**src/rtl/usb_pkg.sv**
```systemverilog
// Shared USB definitions: access-size encodings, endpoint buffer geometry and
// the PID values used by usb_rx and usb_tx.
package usb_pkg;

  localparam int unsigned USB_BUF_DEPTH  = 64;
  localparam int unsigned USB_BUF_ADDR_W = 6;

  localparam logic [1:0] SIZE_BYTE = 2'd0;
  localparam logic [1:0] SIZE_HALF = 2'd1;
  localparam logic [1:0] SIZE_WORD = 2'd2;

  localparam logic [3:0] PID_OUT   = 4'b0001;
  localparam logic [3:0] PID_IN    = 4'b1001;
  localparam logic [3:0] PID_DATA0 = 4'b0011;
  localparam logic [3:0] PID_DATA1 = 4'b1011;
  localparam logic [3:0] PID_ACK   = 4'b0010;
  localparam logic [3:0] PID_NAK   = 4'b1010;
  localparam logic [3:0] PID_STALL = 4'b1110;

  // Byte count of an AHB access; the reserved encoding moves nothing.
  function automatic logic [2:0] size_bytes(input logic [1:0] sz);
    logic [2:0] n;
    case (sz)
      SIZE_BYTE: n = 3'd1;
      SIZE_HALF: n = 3'd2;
      SIZE_WORD: n = 3'd4;
      default:   n = 3'd0;
    endcase
    return n;
  endfunction

endpackage

```
**src/rtl/usb_buffer_mem.sv**
```systemverilog
// Byte-wide register file with a 1..4-byte write port and a 4-byte read window,
// both addressed modulo DEPTH so accesses may straddle the top of the array.
module usb_buffer_mem
  import usb_pkg::*;
#(
  parameter int unsigned DEPTH  = USB_BUF_DEPTH,
  parameter int unsigned ADDR_W = USB_BUF_ADDR_W
) (
  input  logic              clk_i,
  input  logic [ADDR_W-1:0] waddr_i,
  input  logic [2:0]        wcount_i,
  input  logic [31:0]       wdata_i,
  input  logic [ADDR_W-1:0] raddr_i,
  output logic [31:0]       rdata_o
);

  logic [7:0]        mem_q   [DEPTH];
  logic [7:0]        mem_d   [DEPTH];
  logic [ADDR_W-1:0] waddr_k [4];
  logic [ADDR_W-1:0] raddr_k [4];

  for (genvar g = 0; g < 4; g++) begin : gen_lane
    assign waddr_k[g]         = waddr_i + ADDR_W'(g);
    assign raddr_k[g]         = raddr_i + ADDR_W'(g);
    assign rdata_o[8*g +: 8]  = mem_q[raddr_k[g]];
  end

  always_comb begin
    mem_d = mem_q;
    for (int k = 0; k < 4; k++) begin
      if (wcount_i > 3'(k)) begin
        mem_d[waddr_k[k]] = wdata_i[8*k +: 8];
      end
    end
  end

  // Contents are deliberately not reset; occupancy gates every read.
  always_ff @(posedge clk_i) begin
    mem_q <= mem_d;
  end

endmodule

```
**src/rtl/usb_data_buffer.sv**
```systemverilog
// Endpoint byte FIFO between usb_rx/usb_tx and the AHB slave: one push source and
// one pop source per cycle, multi-byte AHB accesses, flush/clear to empty.
module usb_data_buffer
  import usb_pkg::*;
#(
  parameter int unsigned DEPTH  = USB_BUF_DEPTH,
  parameter int unsigned ADDR_W = USB_BUF_ADDR_W
) (
  input  logic              clk,
  input  logic              n_rst,
  input  logic              flush,
  input  logic              clear,
  input  logic              store_rx_packet_data,
  input  logic [7:0]        rx_packet_data,
  input  logic              get_rx_data,
  input  logic              store_tx_data,
  input  logic [1:0]        data_size,
  input  logic [31:0]       tx_data,
  output logic [31:0]       rx_data,
  input  logic              get_tx_packet_data,
  output logic [7:0]        tx_packet_data,
  output logic [ADDR_W:0]   buffer_occupancy
);

  localparam int unsigned CntW = ADDR_W + 1;

  logic [ADDR_W-1:0] rd_ptr_q, rd_ptr_d;
  logic [ADDR_W-1:0] wr_ptr_q, wr_ptr_d;
  logic [CntW-1:0]   occ_q, occ_d;

  logic [2:0]  push_size, pop_size, push_cnt, pop_cnt, rx_size;
  logic [31:0] push_data, win;

  always_comb begin
    push_size = '0;
    push_data = '0;
    if (store_rx_packet_data) begin
      push_size = 3'd1;
      push_data = {24'h0, rx_packet_data};
    end else if (store_tx_data) begin
      push_size = size_bytes(data_size);
      push_data = tx_data;
    end

    pop_size = '0;
    if (get_tx_packet_data) begin
      pop_size = 3'd1;
    end else if (get_rx_data) begin
      pop_size = size_bytes(data_size);
    end

    // Both checks use pre-edge occupancy, so a pop never consumes same-cycle pushes.
    push_cnt = (occ_q + CntW'(push_size) <= CntW'(DEPTH)) ? push_size : '0;
    pop_cnt  = (occ_q >= CntW'(pop_size)) ? pop_size : '0;

    wr_ptr_d = wr_ptr_q + ADDR_W'(push_cnt);
    rd_ptr_d = rd_ptr_q + ADDR_W'(pop_cnt);
    occ_d    = occ_q + CntW'(push_cnt) - CntW'(pop_cnt);

    if (flush || clear) begin
      push_cnt = '0;
      pop_cnt  = '0;
      wr_ptr_d = '0;
      rd_ptr_d = '0;
      occ_d    = '0;
    end
  end

  always_ff @(posedge clk or negedge n_rst) begin
    if (!n_rst) begin
      rd_ptr_q <= '0;
      wr_ptr_q <= '0;
      occ_q    <= '0;
    end else begin
      rd_ptr_q <= rd_ptr_d;
      wr_ptr_q <= wr_ptr_d;
      occ_q    <= occ_d;
    end
  end

  usb_buffer_mem #(
    .DEPTH  (DEPTH),
    .ADDR_W (ADDR_W)
  ) u_mem (
    .clk_i    (clk),
    .waddr_i  (wr_ptr_q),
    .wcount_i (push_cnt),
    .wdata_i  (push_data),
    .raddr_i  (rd_ptr_q),
    .rdata_o  (win)
  );

  // Bytes beyond the access size or beyond the valid data read as zero.
  always_comb begin
    rx_size = size_bytes(data_size);
    rx_data = '0;
    for (int k = 0; k < 4; k++) begin
      if (rx_size > 3'(k) && occ_q > CntW'(k)) begin
        rx_data[8*k +: 8] = win[8*k +: 8];
      end
    end
    tx_packet_data = (occ_q != '0) ? win[7:0] : 8'h00;
  end

  assign buffer_occupancy = occ_q;

endmodule

```
**config.mk**
```make
export PLATFORM = ihp-sg13g2
export DESIGN_NAME = usb_data_buffer
export DESIGN_NICKNAME = d
export VERILOG_FILES = /design/src/rtl/usb_pkg.sv /design/src/rtl/usb_buffer_mem.sv /design/src/rtl/usb_data_buffer.sv
export SDC_FILE = /design/constraint.sdc
export NUM_CORES = 2
export LEC_CHECK = 0
export BUFFER_PORTS_ARGS = -buffer_cell sg13g2_buf_2
export CAP_MARGIN = 15
export CELL_PAD_IN_SITES_DETAIL_PLACEMENT = 1
export CELL_PAD_IN_SITES_GLOBAL_PLACEMENT = 2
export CORE_UTILIZATION = 40
export CTS_CLUSTER_DIAMETER = 50
export CTS_CLUSTER_SIZE = 6
export DETAILED_ROUTE_END_ITERATION = 8
export PLACE_DENSITY = 0.84
export SYNTH_ARGS = -nofsm -noshare
export SYNTH_HDL_FRONTEND = slang
export SYNTH_SLANG_ARGS = --single-unit
```
**constraint.sdc**
```tcl
create_clock -name clk -period 2.05 [get_ports clk]
set_input_delay 0.205 -clock clk [delete_from_list [all_inputs] [get_ports clk]]
set_output_delay 0.205 -clock clk [all_outputs]
set_load 0.03 [all_outputs]
```
After elaboration in Yosys (flattened, before gate mapping)
Index checks and enable logic that the tools add are counted.
Word-level totals
  memory bits (writable): 0
  bits in registers: 531
  memories kept: 0
  bits of input ports: 50
  ROM bits: 0
  output and inout port bits: 47
  bits in latches: 0
Operators by class
  $mul: 0
  muxes and demuxes: 46
  divide/modulo/power cells: 0
  magnitude comparators: 26
  $add $sub $neg: 11
  bitwise logic cells: 8
  equal/unequal tests: 2
  shift operators: 0
  reduce and logical (&&, ||, !) cells: 11
Operator list (count)
  512-bit bitwise mux: 4
  512-bit two-way mux: 4
  8-bit binary-select mux with 6-bit select: 4
  8-bit demux with 6-bit select: 4
  8-bit two-way mux: 17
  32-bit two-way mux: 2
  7-bit >= comparator (second input constant): 8
  6-bit NOT with 7-bit output: 8
  7-bit by 1-bit less-than comparator with 1-bit output (second input constant): 4
  6-bit by 2-bit adder with 6-bit output (second input constant): 4
  3-bit two-way mux: 7
  7-bit by 3-bit adder with 7-bit output: 2
  7-bit by 1-bit greater-than comparator with 1-bit output (second input constant): 2
  7-bit by 2-bit greater-than comparator with 1-bit output (second input constant): 2
  6-bit by 1-bit adder with 6-bit output (second input constant): 2
  6-bit by 3-bit adder with 6-bit output: 2
  3-bit by 1-bit greater-than comparator with 1-bit output (second input constant): 4
  3-bit by 2-bit greater-than comparator with 1-bit output (second input constant): 4
  6-bit two-way mux: 2
  3-bit one-hot mux with 3 select lines: 1
  1-bit logical AND: 8
  7-bit by 3-bit >= comparator with 1-bit output: 1
  7-bit <= comparator (second input constant): 1
  7-bit two-way mux: 1
  6 further kinds: 6

Depth between registers and ports, before layout
  word-level depth: 16
  depth in mapped cells: 18
  mapped depth without buffers: 10

Cells and area by module
From an unflattened synthesis, not the netlist that was laid out.
Second synthesis, totals
  cell total of the unflattened synthesis: 7413
  area total of the unflattened synthesis: 104805.8 µm²
By module, submodules not included
  usb_buffer_mem: cells an instance 7115, area an instance 101186.6 µm², times used 1
  usb_data_buffer: cells an instance 298, area an instance 3619.2 µm², times used 1

Worst setup path before layout
Ideal clock, no wire load.
  kind: register to output
  start: register rd_ptr_q[0]
  end: output port rx_data[5]
  buffers on the path: 5
  data arrival time: 1.995 ns
  required time: 1.845 ns
  cell stages (with the launch flop): 12
  slack: -0.150 ns
  path through: dfrbpq_1 -> buf_2 -> buf_4 -> buf_2 -> buf_2 -> buf_2 -> mux2_1 -> mux2_1 -> mux4_1 -> nor2b_1 -> nor4_1 -> and2_1
Between the ends
  word-level cells in the longest chain between the ends: 5
Ends and longest elaborated chain
  start, declared: line usb_data_buffer.sv:27  | logic [ADDR_W-1:0] rd_ptr_q, rd_ptr_d;
  start signal, assigned: line usb_data_buffer.sv:75  | rd_ptr_q <= rd_ptr_d;
  6-bit NOT with 7-bit output (implied by the code): line usb_buffer_mem.sv:25  | assign rdata_o[8*g +: 8] = mem_q[raddr_k[g]];
  8-bit binary-select mux with 6-bit select: line usb_buffer_mem.sv:25
  8-bit two-way mux (implied by the code) (2 in series): line usb_buffer_mem.sv:25
  8-bit two-way mux: line usb_data_buffer.sv:98  | if (rx_size > 3'(k) && occ_q > CntW'(k)) begin
  end, declared: line usb_data_buffer.sv:19  | output logic [31:0] rx_data,
No other way between the ends. The select of a mux whose other input is x is not followed.

Final worst setup path
  start: register rd_ptr_q[3]
  end: output port rx_data[1]
Same word-level chain as after synthesis.

==> results.md <==
* CTS tree: built
* Share of cells above drive strength 1 at 20.71%
* Leakage power at 7.182 uW
* DR DRC count at 0
* Crit share post-route at 137.7%
* CTS clk-pin slew, worst paths at 0.02 ns
* Max clock buf depth at 4
* Vias per inst at 7.964
* Synth warnings at 1
* Outcome: finished, violations left
* Metal3 wire len at 191300 um
* Largest net degree at the start of global routing at 17
* Routed wl Metal4 at 77280 um
* Peak supply drop at 12.46 mV
* Hold buffers post-CTS at 0
* Synth Instances at 6562
* Sink Count at 531
* Final hold violations at 0
* Die ar. at 279700 um2
* Tmin final at 2.824 ns
* RSZ-0062 raised after global routing: yes
* Clock root cell: buf_16
* Die W at 528.9 um
* Area after DPL at 116900 um2
* WL/cell at 54.15 um
* FF-to-FF path depth at 17
* Global-route wire length before repair at 598400 um
* DP Worst Slack at -0.5722 ns
* Initial core utilization at 40.24%
* Ys flop type: dfrbpq_1
* Worst-Skew Late Latency at 0.44 ns
* Placer's final routability congestion estimate at 0.7067
* Number of global-route vias before repair at 62080
* Gr ovfl total at 0
* R2r setup slk at -0.35 ns
* Final Net Count at 8460
* Max-Cap Viols at 0
* Cell taking the most area after synthesis: dfrbpq_1
* Syn_area_per_cell at 14.87 um2
* Final Max Slew Viols at 0
* Fmax at 0.3542 GHz
* Synth top area share at 26.67%
* DRT iter0 DRCs at 9112
* Synth unique cells at 38
* Synth Cell Area at 97560 um2
* Final worst setup slack at -0.7736 ns
* Row count at 130
* Commonest non-fill, non-tap cells in the layout: buf_1 (952), mux2_1 (834), nor2_1 (733), a22oi_1 (585), dfrbpq_1 (527)
* Initial antenna violation count at 1
* Register area share after synthesis at 26.67%
* Hpwl dp at 354400 um
* Worst Clk Skew at 0.01518 ns
* Critical path data required time at 1.85 ns
* CP Class: reg -> out
* CP max FO at 7
* DRT Pass-1 Iters at 5
* Die Ht at 528.9 um
* CTS Buf Count at 169
* Min-Delay Path Class: in -> async
* Design Area, Final at 131100 um2
* Area delta synth->final at 34.33%
* Max-fanout violation count at 1
* Top cells by area, synth: dfrbpq_1 (27%), mux2_1 (16%), mux4_1 (11%)
* Post-DRT Antenna Nets at 0
* Hold Slack at 0.08274 ns
* # IOs at 97
* Startpoint Class: flop
* Synth Register Bits at 531
* Most common cell after layout, fill and taps aside: buf_1
* Port Buffers at 96
* Routed wire length at 459800 um
* Vias at 67630
* Failing checks: fanout limit, setup timing
* FF-to-FF Start: buffer_occupancy[5]
* H-tree levels at 5
* Power density over the cells at 366.3 nW/um2
* Gr usage total at 19.72%
* Metal2 WL at 180800 um
* CP Data Arrival Time at 2.62 ns
* Core Box Area at 242500 um2
* TAP cells at 0
* Tightest Pin Transition at 0.6345 ns
* Reg2reg end: u_mem.mem_q[497]
* Final setup viols at 552
* Slew Limit Headroom at 74.69%
* Total power at 48000 uW
* Layout fillers at 16080
* CP Capture Type: output pin
how the worst max path moves through the flow:
stage	startpoint	to	slack (ns)	cells after the start
global placement	rd_ptr_q[0]	rx_data[1]	-0.39	11
floorplan	rd_ptr_q[0]	rx_data[3]	-0.01	11
CTS	rd_ptr_q[0]	rx_data[28]	-0.73	14
finish	rd_ptr_q[3]	rx_data[1]	-0.77	11
global route	rd_ptr_q[0]	rx_data[11]	-0.94	15
detailed placement	rd_ptr_q[0]	rx_data[1]	-0.57	14
sequential cells by signal, summed over array words and instances, names as in the netlist:
register,count
wr_ptr_q,6
buffer_occupancy,7
rd_ptr_q,6
u_mem.mem_q,512
logic make-up after synthesis:
| group | count (synthesis) | share of synthesized area, % |
|---|---|---|
| AO/OA/AOI/OAI | 1803 | 20.48 |
| buffers and inverters | 1527 | 12.49 |
| AND/OR/NAND/NOR | 1522 | 12.59 |
| multiplexers | 1147 | 27.31 |
| XOR/XNOR | 31 | 0.4613 |
| flip-flops | 531 | 26.67 |
| other | 1 | 0.007441 |
per-stage QoR:
stage          utilization, %  cells   TNS [ns]
5_1_grt                 54.05   8490    -188.77
2_1_floorplan               -   7073  -0.009668
3_5_place_dp            48.19   8094    -144.99
3_3_place_gp            48.18   8091    -133.41
4_1_cts                 52.73   8388     -95.82
6_report                54.05   8491     -98.99
cells in the mapped netlist, types with 91 or more instances:
library cell  instances
inv_1               498
nand2b_1            128
mux2_1              855
nand2_1             262
and2_1               91
buf_4               156
o21ai_1             367
a22oi_1             585
dfrbpq_1            531
nor2_1              768
nor2b_1              96
buf_1               561
buf_2               289
a221oi_1            455
a21oi_1             370
mux4_1              292
what timing repair did:
item / in CTS / in global routing
pin swaps: 113 / 174
resized for setup: 300 / 318
setup endpoints to repair: 555 / 561
setup buffers: 47 / 117
cloned: 0 / 0
where the power goes:
part / total (uW) / internal [uW] / switching [uW]
Combinational: 14700 / 7930 / 6820
Clock: 18300 / 13000 / 5220
Sequential: 15000 / 14500 / 462
worst max-delay path, cell delays in order, from the launching register on:
cell	delay [ns]
dfrbpq_2	0.26
buf_2	0.17
buf_1	0.23
buf_1	0.24
mux4_1	0.16
mux2_1	0.14
a21oi_2	0.10
buf_1	0.10
a221oi_1	0.33
buf_4	0.23
and2_2	0.12
buf_8	0.08
final cells by class:
cell class / count / area, um2 / area share, %
clock inverter: 64 / 435.5 / 0.3323
sequential: 531 / 26020 / 19.85
antenna: 1 / 5.443 / 0.004153
clock buffer: 187 / 8265 / 6.306
timing repair buffer: 2193 / 29610 / 22.59
tie: 512 / 3716 / 2.835
inverter: 500 / 2736 / 2.088
multi-input combinational: 4503 / 60270 / 45.99
layer usage:
layer,vias to the layer above,share of wire [%],global-route usage (%)
Metal5,-,2.3,0.9996
Metal4,598,17,5.901
Metal3,6989,42,30.66
Metal2,32390,39,42.79
Metal1,27650,-,-
No activity file was read; power rests on OpenSTA's default activity.
